**config.mk**
```make
export PLATFORM = asap7
export DESIGN_NAME = ex_forwarding_network
export DESIGN_NICKNAME = d
export VERILOG_FILES = /design/src/rtl/ex_forwarding_network.sv
export SDC_FILE = /design/constraint.sdc
export NUM_CORES = 1
export LEC_CHECK = 0
export BUFFER_PORTS_ARGS = -buffer_cell BUFx2_ASAP7_75t_R
export CORE_ASPECT_RATIO = 1.75
export CORE_MARGIN = 1.2
export CORE_UTILIZATION = 39
export CORNER = WC
export DETAILED_ROUTE_END_ITERATION = 7
export PLACE_DENSITY_LB_ADDON = 0.05
export SYNTH_ARGS = -nofsm -noshare
export SYNTH_HDL_FRONTEND = slang
export SYNTH_SLANG_ARGS = --single-unit
```
**constraint.sdc**
```tcl
# times in ps, capacitances in fF
create_clock -name clk_i -period 490 [get_ports clk_i]
set_clock_uncertainty 20 [all_clocks]
set_input_delay 98 -clock clk_i [delete_from_list [all_inputs] [get_ports clk_i]]
set_output_delay 98 -clock clk_i [all_outputs]
set_load 2 [all_outputs]
```
**src/rtl/ex_forwarding_network.sv**
```systemverilog
// ex_forwarding_network
// EX-stage operand forwarding with a built-in DEPTH-entry history of
// in-flight register writes (index 0 = youngest). Each of NUM_RD read ports
// takes the youngest matching write; a youngest match whose load data has not
// arrived yet raises hazard_o instead. Late load data enters through the fill
// port into history entry FILL_IDX.
// Optional build macro: FWD_STATS_EN adds saturating stall_cnt_o / fwd_cnt_o.
//
// Pipeline contract: advance_i=1 means the EX instruction moves on this edge
// and its write is recorded; advance_i=0 holds the history (flush_i ignored).
// The surrounding pipeline must keep advance_i=0 while hazard_o=1.
module ex_forwarding_network #(
   parameter int DATA_W   = 32,
   parameter int ADDR_W   = 5,
   parameter int NUM_RD   = 2,
   parameter int DEPTH    = 2,
   parameter int FILL_IDX = 0,
   parameter int ZERO_REG = 1
) (
   input  logic                     clk_i,
   input  logic                     rst_n_i,
   input  logic                     advance_i,
   input  logic                     flush_i,
   input  logic                     wr_en_i,
   input  logic [ADDR_W-1:0]        wr_addr_i,
   input  logic [DATA_W-1:0]        wr_data_i,
   input  logic                     wr_ready_i,
   input  logic                     fill_en_i,
   input  logic [DATA_W-1:0]        fill_data_i,
   input  logic [NUM_RD-1:0]        rd_en_i,
   input  logic [NUM_RD*ADDR_W-1:0] rd_addr_i,
   input  logic [NUM_RD*DATA_W-1:0] rd_data_i,
   output logic [NUM_RD*DATA_W-1:0] data_o,
   output logic [NUM_RD-1:0]        fwd_hit_o,
   output logic                     hazard_o
`ifdef FWD_STATS_EN
   ,
   output logic [31:0]              stall_cnt_o,
   output logic [31:0]              fwd_cnt_o
`endif
);

   // A fill arriving while the pipe shifts follows its entry one slot older;
   // from the oldest slot there is nowhere to go, so it is dropped.
   localparam bit FILL_ON_SHIFT = (FILL_IDX < DEPTH - 1);
   localparam int FILL_DST      = FILL_ON_SHIFT ? FILL_IDX + 1 : FILL_IDX;

   logic [DEPTH-1:0]  hist_valid, nxt_valid;
   logic [DEPTH-1:0]  hist_ready, nxt_ready;
   logic [ADDR_W-1:0] hist_addr [DEPTH];
   logic [ADDR_W-1:0] nxt_addr  [DEPTH];
   logic [DATA_W-1:0] hist_data [DEPTH];
   logic [DATA_W-1:0] nxt_data  [DEPTH];
   logic              fill_hit;
   logic [NUM_RD-1:0] pend;

   assign fill_hit = fill_en_i && hist_valid[FILL_IDX] && !hist_ready[FILL_IDX];

   // Next history: optional shift with new EX write, then pending-load fill.
   always_comb begin
      nxt_valid = hist_valid;
      nxt_ready = hist_ready;
      nxt_addr  = hist_addr;
      nxt_data  = hist_data;
      if (advance_i) begin
         for (int k = 1; k < DEPTH; k++) begin
            nxt_valid[k] = hist_valid[k-1];
            nxt_ready[k] = hist_ready[k-1];
            nxt_addr[k]  = hist_addr[k-1];
            nxt_data[k]  = hist_data[k-1];
         end
         nxt_valid[0] = wr_en_i & ~flush_i;
         nxt_ready[0] = wr_ready_i;
         nxt_addr[0]  = wr_addr_i;
         nxt_data[0]  = wr_data_i;
         if (fill_hit && FILL_ON_SHIFT) begin
            nxt_ready[FILL_DST] = 1'b1;
            nxt_data[FILL_DST]  = fill_data_i;
         end
      end else if (fill_hit) begin
         nxt_ready[FILL_IDX] = 1'b1;
         nxt_data[FILL_IDX]  = fill_data_i;
      end
   end

   // History registers; reset invalidates everything including pending loads.
   always_ff @(posedge clk_i or negedge rst_n_i) begin
      if (!rst_n_i) begin
         hist_valid <= '0;
         hist_ready <= '0;
         for (int k = 0; k < DEPTH; k++) begin
            hist_addr[k] <= '0;
            hist_data[k] <= '0;
         end
      end else begin
         hist_valid <= nxt_valid;
         hist_ready <= nxt_ready;
         hist_addr  <= nxt_addr;
         hist_data  <= nxt_data;
      end
   end

   // Per-port youngest-match lookup; a not-ready match stalls rather than forwards.
   always_comb begin
      logic [ADDR_W-1:0] ra;
      logic              found;
      logic              elig;
      data_o    = rd_data_i;
      fwd_hit_o = '0;
      pend      = '0;
      for (int p = 0; p < NUM_RD; p++) begin
         ra    = rd_addr_i[p*ADDR_W +: ADDR_W];
         found = 1'b0;
         elig  = rd_en_i[p] && !((ZERO_REG != 0) && (ra == '0));
         for (int i = 0; i < DEPTH; i++) begin
            if (elig && !found && hist_valid[i] && (hist_addr[i] == ra)) begin
               found = 1'b1;
               if (hist_ready[i]) begin
                  data_o[p*DATA_W +: DATA_W] = hist_data[i];
                  fwd_hit_o[p]               = 1'b1;
               end else begin
                  pend[p] = 1'b1;
               end
            end
         end
      end
   end

   assign hazard_o = |pend;

`ifdef FWD_STATS_EN
   logic [31:0] hit_cnt;
   logic [32:0] fwd_sum;

   // Number of ports forwarding this cycle.
   always_comb begin
      hit_cnt = '0;
      for (int p = 0; p < NUM_RD; p++) begin
         hit_cnt = hit_cnt + {31'b0, fwd_hit_o[p]};
      end
   end

   assign fwd_sum = {1'b0, fwd_cnt_o} + {1'b0, hit_cnt};

   // Saturating stall and forward counters.
   always_ff @(posedge clk_i or negedge rst_n_i) begin
      if (!rst_n_i) begin
         stall_cnt_o <= '0;
         fwd_cnt_o   <= '0;
      end else begin
         if (hazard_o && (stall_cnt_o != '1)) stall_cnt_o <= stall_cnt_o + 32'd1;
         fwd_cnt_o <= fwd_sum[32] ? '1 : fwd_sum[31:0];
      end
   end
`endif

endmodule
```
# After elaboration in Yosys (flattened, before gate mapping)
# Index checks and enable logic that the tools add are counted.
[totals]
input_bits = 152
out_inout_bits = 67
reg_bits = 78
elab_cells = 63
[classes]
bitwise = 2
n_eq_ne = 4
n_reduce_logical = 22
n_mux = 28
[op_table]
columns = ["op", "n"]
rows = [
  ["$mux 32", 10],
  ["$eq 5x5->1", 4],
  ["$mux 1", 18],
  ["$logic_and 1x1->1", 14],
  ["$logic_not 5->1", 2],
  ["$logic_not 1->1", 5],
  ["$reduce_or 2->1", 1],
  ["$and 1x1->1", 1],
  ["$not 1->1", 1],
]

# Depth between registers and ports, before layout
# Gate-level depths: netlist of the first run.
[logic_depth]
word_depth = 12
depth_mapped = 8
mapped_depth_nobuf = 5

# Worst setup path before layout of the first run
# No wires, ideal clock.
[synth_path]
path_kind = "register to output"
startpoint = "register hist_addr[8] (netlist name)"
endpoint = "output data_o[54]"
slack_ps = -70.4
n_path_buf = 3
t_arrival_ps = 442.4
required_time_ps = 372.0
stages_incl_launch_ff = 9
cell_sequence = "DFFASRHQNx1 -> BUFx6f -> AO22x1 -> AO221x1 -> OR5x1 -> BUFx3 -> AOI21x1 -> BUFx6f -> AOI21x1"
[synth_via]
elab_chain_len = 8
elab_cells_between_ends = 10
cone_classes = "1 x eq/ne; 4 x mux; 5 x reduce/logical"
[synth_lines]
columns = ["item", "line", "source"]
rows = [
  ["start: declaration", "50", "logic [ADDR_W-1:0] hist_addr [DEPTH];"],
  ["start signal: assignment", "98", "hist_addr <= nxt_addr;"],
  ["$eq 5x5->1 (*)", "116", "if (elig && !found && hist_valid[i] && (hist_addr[i] == ra)) begin"],
  ["$logic_and 1x1->1 (*)", "116", ""],
  ["$mux 1", "116", ""],
  ["$logic_not 1->1", "116", ""],
  ["$logic_and 1x1->1 (3 in a row)", "116", ""],
  ["$mux 32 (*)", "116", ""],
  ["end: declaration", "33", "output logic [NUM_RD*DATA_W-1:0] data_o,"],
]
# Mark *: on every way between the ends. The rest lies on a longest branch, timed or not.

# Worst setup path after layout of the first run
[layout_path]
startpoint = "register hist_addr[8] (netlist name)"
endpoint = "output hazard_o"
[layout_via]
elab_chain_len = 9
elab_cells_between_ends = 21
cone_classes = "2 x eq/ne; 8 x mux; 11 x reduce/logical"
[layout_lines]
columns = ["item", "line", "source"]
rows = [
  ["$eq 5x5->1", "116", ""],
  ["$logic_and 1x1->1", "116", ""],
  ["$mux 1", "116", ""],
  ["$logic_not 1->1", "116", ""],
  ["$logic_and 1x1->1 (3 in a row)", "116", ""],
  ["$mux 1", "116", ""],
  ["$reduce_or 2->1 (*)", "129", "assign hazard_o = |pend;"],
  ["end: declaration", "35", "output logic hazard_o"],
]
# Marks and branches as above.

==> results of run 1 <==
worst register-to-register path, stage delays in order (launching register included):
cell and delay (ps):
DFFASRHQNx1 101, INVx1 38, OR3x1 47, BUFx3 70, OR2x2 56, AO21x1 28, OA21x2 32
layout by cell type, fill, tap and decap left out, types with 2 or more instances in the layout:
cell         count
BUFx2          178
BUFx3           82
INVx1           79
DFFASRHQNx1     78
TIEHIx1         78
AO21x1          70
AND2x2          68
NAND2x1         41
OA21x2          40
AOI21x1         39
AOI221x1        32
AO32x1          32
NOR2x1          32
XOR2x2          16
BUFx6f          13
BUFx4           10
BUFx12f          9
OR2x2            5
AND4x1           5
AND3x1           5
BUFx10           5
AND5x2           3
INVx3            3
INVx4            3
OR5x1            2
AND3x4           2
OAI21x1          2
AO22x1           2
AO221x1          2
BUFx5            2
state kept, by name, summed over array words and instances (netlist names):
name and flops:
hist_data 64, hist_ready 2, hist_valid 2, hist_addr 10
stage by stage:
stage	cell area [sq um]	std cells	total power, mW	hold WS, ps	utilization
finish	112.0	1082	0.3872	7.464	0.5567
global route	112.0	1082	0.4005	0.6880	0.5567
CTS	109.2	1072	0.3849	3.183	0.5428
detailed placement	105.8	1050	0.2764	70.91	0.5258
global placement	105.8	1050	0.2753	69.24	0.5258
floorplan	85.34	689	0.2344	49.75	-
metal layers:
metal / vias up / global-route usage / part of all wire
M5: 2 / 0.04175 / 0.062
M2: 3835 / 0.1981 / 0.35
M6: 0 / 0 / 0
M1: 2679 / - / -
M3: 414 / 0.2038 / 0.50
M4: 111 / 0.03105 / 0.083
M7: - / 0 / 0
cell type report:
| class | instances | area (sq um) |
|---|---|---|
| Clock inverter | 3 | 0.2479 |
| Tap cell | 138 | 4.024 |
| Timing Repair Buffer | 286 | 24.95 |
| Tie cell | 78 | 3.412 |
| Fill cell | 1100 | 89.19 |
| Clock buffer | 13 | 1.735 |
| Sequential cell | 78 | 29.57 |
| Multi-Input combinational cell | 404 | 44.40 |
| Inverter | 82 | 3.689 |
synth_stat cells:
master	count	share of area
INVx1	81	0.044
DFFASRHQNx1	78	0.37
AO21x1	70	0.076
AND2x2	68	0.074
NAND2x1	42	0.046
OA21x2	40	0.051
AOI21x1	39	0.056
BUFx2	35	0.032
AO32x1	32	0.046
AOI221x1	32	0.081
NOR2x1	32	0.035
XOR2x2	16	0.032
BUFx3	8	0.0087
AND3x1	7	0.0076
AND4x1	5	0.0063
OR2x2	5	0.0054
AND5x1	4	0.0058
BUFx6f	4	0.0072
AO22x1	3	0.0049
OR5x1	3	0.0043
AO221x1	2	0.0036
OAI21x1	2	0.0029
INVx2	1	0.00072
OR3x1	1	0.0011
TIEHIx1	1	0.00054
XNOR2x2	1	0.0020
final timing paths:
kind	start	to	depth (start not counted)
max in group asynchronous	rst_n_i	hist_data[18]	3
worst min register to register	hist_ready[1]	hist_ready[1]	1
worst min-delay path	wr_ready_i	hist_ready[0]	3
worst max register to register	hist_ready[0]	hist_data[0]	6
worst max-delay path	hist_addr[8]	hazard_o	8
min in group asynchronous	rst_n_i	hist_data[35]	2
power groups by stage:
stage | registers, mW | clock network, mW | logic [mW]
after floorplan | 0.157 | 0 | 0.0777
after global routing | 0.157 | 0.113 | 0.130
after global placement | 0.159 | 0 | 0.117
final | 0.156 | 0.108 | 0.124
after CTS | 0.156 | 0.109 | 0.120
after detailed placement | 0.159 | 0 | 0.117
cells by family (layout without fill, tap and decap cells):
group,after synthesis,count (layout),share of synthesized area
AOI/OAI and AO/OA,220,220,0.3218
and+or+nand+nor,167,167,0.1847
buffers and inverters,129,384,0.09226
DFF,78,78,0.3669
xor gates and xnor gates,17,17,0.03383
other,1,78,0.0005427
what timing repair did:
action	CTS	global route
pin swaps	1	26
endpoints found under the hold margin	16	0
setup buffers	3	6
hold buffers	1	0
gates cloned	2	6
gates resized for setup	34	75
setup endpoints to repair	67	67
==> metrics.cfg, run 1 <==
[clocking]
path_clk_slew_ps=39
insertion_delay_ps=94
cts.sinks=78
h-tree-depth=3
cts_buffers=9
cts_tree=done
cts_root_buffer=BUFx4
max-clock-path-buffers=2

[drt]
remaining_drc_errors=0
drtPass1Iterations=3
vias_per_cell=6.507
ant_nets=0
num_vias=7041
drt-total-wl_microns=2385
first_iter_violations=124
m3_wirelength_microns=1195
avgRoutedWirePerCell_microns=2.204
route.m4.wl_microns=197
wl_m2_microns=843

[placement]
hpwlAfterDp_microns=1758
io_buffers=218
gp_congestion=0.5292
pre_cts_slack_ps=-115.6

[floorplanning]
io_pins=219
rows=69
die_h_microns=21.42
die_area_sq_um=284.1
placeableCoreArea_sq_um=201.2
start_util=0.4006
dieWidth_microns=13.27

[critical_path]
crit_path_start_kind=register
r2r_setup_slack_ps=72
crit_top_cell=BUFx3
crit_required_ps=372
cp.arrival_ps=569
cp_slowest_cell=DFFASRHQNx1
cp_slowest_stage_delay_ps=108
criticalPathCategory=reg -> out
path_buf_inv=3
endpoint_kind=output pin
cp_top_family=compound AO/OA/AOI/OAI gates
crit_fanout=5
path_cells=BUFx3 > OAI21x1 > AO221x1 > OR5x2 > BUFx3 > AO22x1 > AO22x2 > BUFx6f

[power_and_ir_drop]
pwr-share-clk=0.279
cell_internal_pwr_mw=0.2620
p_seq_frac=0.402
peakVddDrop_uv=1646
cellLeakagePower_nw=1255
power_density_nw_per_um2=3456
p_sw_frac=0.3200
pwr-share-comb=0.319
p_switching_mw=0.1239

[sta]
final_hold_viol_count=0
finalSetupTns_ps=-12540
fmax_mhz=1456
slew_viol_final=0
final.period_utilization=1.401
rsz0062_at_grt=true
worst_slew_pin_slew_ps=219.9
period_needed_ps=686.6
finalSetupViolCount=67
slew_headroom=0.3128
fin_ws_ps=-196.6

[yosys]
ys_seq_elements=78
yosys_warnings=1
yosys.cell_types.count=26
synthesis.area_sq_um=80.60
avgSynthCellArea_sq_um=0.1317
syn_inst=612
ys_seq_area_frac=0.3669

[global_route]
track_usage=0.09750
grt_pass1_wl_microns=3574
grt_max_degree=74
grt-ovfl-total=0
grt_pass1_vias=6975

[layout]
antennaDiodeCount=0
num-nets-final=1091
syn_to_final_growth_pct=38.98
drive_above_1_share=0.4693

[outcome]
violations=negative setup slack
status=complete, but fails checks

[run]
max-cap-violations=0

[hold_path]
min_path_type=in -> reg

No activity file was read; power rests on OpenSTA's default activity.
==> run 2: changes to the inputs <==
--- a/config.mk
+++ b/config.mk
@@ -6,9 +6,10 @@
 export NUM_CORES = 1
 export LEC_CHECK = 0
 export BUFFER_PORTS_ARGS = -buffer_cell BUFx2_ASAP7_75t_R
-export CORE_ASPECT_RATIO = 1.75
+export CELL_PAD_IN_SITES_DETAIL_PLACEMENT = 0
+export CELL_PAD_IN_SITES_GLOBAL_PLACEMENT = 1
 export CORE_MARGIN = 1.2
-export CORE_UTILIZATION = 39
+export CORE_UTILIZATION = 36
 export CORNER = WC
 export DETAILED_ROUTE_END_ITERATION = 7
 export PLACE_DENSITY_LB_ADDON = 0.05
==> run 2 against run 1 <==
The flow still finishes with violations (negative setup slack). Register-to-register slack better by 11 ps. Combinational power about the same. Via count shrank 0.18%. Die area increased by 6.1%. Sequential power hardly changed. Routed wire length fell by 3.6%. Fmax increased by 0.57%. Critical path depth shrank 1. First-iteration DRC count down 18%. Power down 2.8%. Non-clock buffer count is 10 lower. Cell area down 3.1%. Largest power group unchanged.
==> metrics.cfg, run 2 (synthesized netlist as in run 1, its figures left out) <==
[outcome]
status=complete, but fails checks  ; unchanged
violations=negative setup slack  ; unchanged

[layout]
antennaDiodeCount=0  ; unchanged
syn_to_final_growth_pct=34.61  ; was 38.98%
final_cell_mix=BUFx2, INVx1, DFFASRHQNx1, TIEHIx1, AO21x1  ; was BUFx2, BUFx3, INVx1
drive_above_1_share=0.4630  ; was 0.4693
fin_cells=1041  ; was 1082
final_common_cell=BUFx2  ; unchanged
seq_area_sq_um=29.57  ; unchanged
multi_input_area_sq_um=44.40  ; unchanged
top_regs=hist_data (64), hist_addr (10)  ; unchanged
num-nets-final=1081  ; was 1091
largest_reg_flops=64  ; unchanged
nFillCells=1233  ; was 1100
top_register=hist_data  ; unchanged

[clocking]
ctsHoldBuffers=0  ; was 1
cts_root_buffer=BUFx4  ; unchanged
cts_tree=done  ; unchanged
cts.sinks=78  ; unchanged
path_clk_slew_ps=36  ; was 39 ps
insertion_delay_ps=93  ; was 94 ps
cts_buffers=9  ; unchanged
max-clock-path-buffers=2  ; unchanged
h-tree-depth=3  ; unchanged

[global_route]
track_usage=0.09211  ; was 0.09750
grt_pass1_vias=7010  ; was 6975
grt_pass1_wl_microns=3560  ; was 3574 microns
grt-ovfl-total=0  ; unchanged
grt_max_degree=92  ; was 74

[sta]
slew_headroom=0.1602  ; was 0.3128
worst_slew_pin_slew_ps=268.7  ; was 219.9 ps
finalSetupViolCount=67  ; unchanged
final.period_utilization=1.393  ; was 1.401
final_hold_viol_count=0  ; unchanged
period_needed_ps=682.7  ; was 686.6 ps
slew_viol_final=0  ; unchanged
rsz0062_at_grt=true  ; unchanged
fin_ws_ps=-192.7  ; was -196.6 ps
fmax_mhz=1465  ; was 1456 MHz

[floorplanning]
rows=54  ; was 69
die_area_sq_um=301.4  ; was 284.1 sq um
io_pins=219  ; unchanged
die_h_microns=17.36  ; was 21.42 microns
placeableCoreArea_sq_um=217.3  ; was 201.2 sq um
dieWidth_microns=17.36  ; was 13.27 microns
start_util=0.3709  ; was 0.4006

[drt]
num_vias=7028  ; was 7041
first_iter_violations=102  ; was 124
drtPass1Iterations=4  ; was 3
m3_wirelength_microns=1073  ; was 1195 microns
wl_m2_microns=850  ; was 843 microns
ant_nets=0  ; unchanged
route.m4.wl_microns=225  ; was 197 microns
vias_per_cell=6.751  ; was 6.507
remaining_drc_errors=0  ; unchanged
avgRoutedWirePerCell_microns=2.207  ; was 2.204 microns
drt-total-wl_microns=2298  ; was 2385 microns

[power_and_ir_drop]
p_seq_frac=0.414  ; was 0.402
peakVddDrop_uv=1138  ; was 1646 uV
cellLeakagePower_nw=1157  ; was 1255 nW
power_density_nw_per_um2=3470  ; was 3456 nW/um^2
cell_internal_pwr_mw=0.2547  ; was 0.2620 mW
p_switching_mw=0.1206  ; was 0.1239 mW
pwr-share-clk=0.262  ; was 0.279
pwr-share-comb=0.324  ; was 0.319
p_sw_frac=0.3205  ; was 0.3200

[critical_path]
crit_path_start_kind=register  ; unchanged
cp_slowest_cell=DFFASRHQNx1  ; unchanged
crit_fanout=20  ; was 5
criticalPathCategory=reg -> out  ; unchanged
cp_slowest_stage_delay_ps=119  ; was 108 ps
path_cells=AO22x1 > AO221x1 > OR5x1 > BUFx6f > AO32x1 > AOI21x1 > BUFx2  ; was BUFx3 > OAI21x1 > AO221x1 > OR5x2 > BUFx3 > AO22x1 > AO22x2 > BUFx6f
cp.arrival_ps=565  ; was 569 ps
crit_required_ps=372  ; about the same
endpoint_kind=output pin  ; unchanged

[hold_path]
min_path_type=in -> async  ; was in -> reg

[placement]
dp.cells=1023  ; was 1050
hpwlAfterDp_microns=1740  ; was 1758 microns
pre_cts_slack_ps=-107.5  ; was -115.6 ps
gp_congestion=0.5625  ; was 0.5292
io_buffers=218  ; unchanged

[run]
max-cap-violations=0  ; unchanged

[run 2: cell count changes in the layout (fill, tap and decap cells not counted), moves of 2 or more]
cell	previous run	this run
BUFx2	178	198
BUFx6f	13	20
BUFx3	82	55
BUFx12f	9	0
BUFx10	5	3
INVx4	3	1
[run 2: critical path: cells and delay by family, from the launching register on]
| family | cells | cell delay [ps] |
|---|---|---|
| compound gates | 4 | 174 |
| buf+inv | 2 | 86 |
| flops | 1 | 119 |
| simple gates | 1 | 90 |
[run 2: power by group through the flow]
stage / Clock, mW / Combinational [mW] / Sequential [mW]
after floorplan: 0 / 0.0777 / 0.157
after global placement: 0 / 0.118 / 0.159
after detailed placement: 0 / 0.119 / 0.159
after CTS: 0.101 / 0.122 / 0.156
after global routing: 0.106 / 0.129 / 0.157
final: 0.0988 / 0.122 / 0.156
[run 2: metrics by stage]
stage                     hold slack, ps    util  TNS (ps)  cell area (sq um)  total power, mW
after floorplan                    49.75       -     -3163              85.34           0.2344
after global placement             88.50  0.4856     -6632              105.5           0.2766
after detailed placement           89.90  0.4856     -6720              105.5           0.2776
after CTS                          4.907  0.4980    -12570              108.2           0.3786
after global routing              0.6992  0.4993    -13725              108.5           0.3920
final                              2.437  0.4993    -12302              108.5           0.3765
[run 2: cell type report]
type	instances	area share
Clock buffer	13	0.01478
Clock inverter	2	0.001344
Inverter	82	0.03400
Multi-Input combinational cell	404	0.4092
Sequential cell	78	0.2725
Tap cell	108	0.02903
Tie cell	78	0.03145
Timing Repair Buffer	276	0.2076
[run 2: worst paths after layout]
check                         startpoint            end  slack [ps]  cells after the start
setup / recovery            hist_addr[8]     data_o[33]        -193                      7
hold / removal                   rst_n_i   hist_addr[5]           2                      1
setup reg to reg           hist_valid[0]  hist_data[32]          84                      6
hold reg to reg            hist_ready[1]  hist_ready[1]          90                      2
max in group asynchronous        rst_n_i  hist_data[32]         294                      2
min in group clk_i          wr_addr_i[3]   hist_addr[8]           9                      2
[run 2: timing repair]
item | CTS | global route
setup buffers | 1 | 2
endpoints found under the hold margin | 0 | 0
pin swaps | 2 | 1
endpoints found under the setup margin | 67 | 67
resized for setup | 55 | 4
[run 2: routing by layer]
metal / GRT usage / part of all wire
M3: 0.1809 / 0.47
M6: 0 / 0
M4: 0.03284 / 0.098
M5: 0.04112 / 0.064
M7: 0 / 0
M2: 0.1972 / 0.37
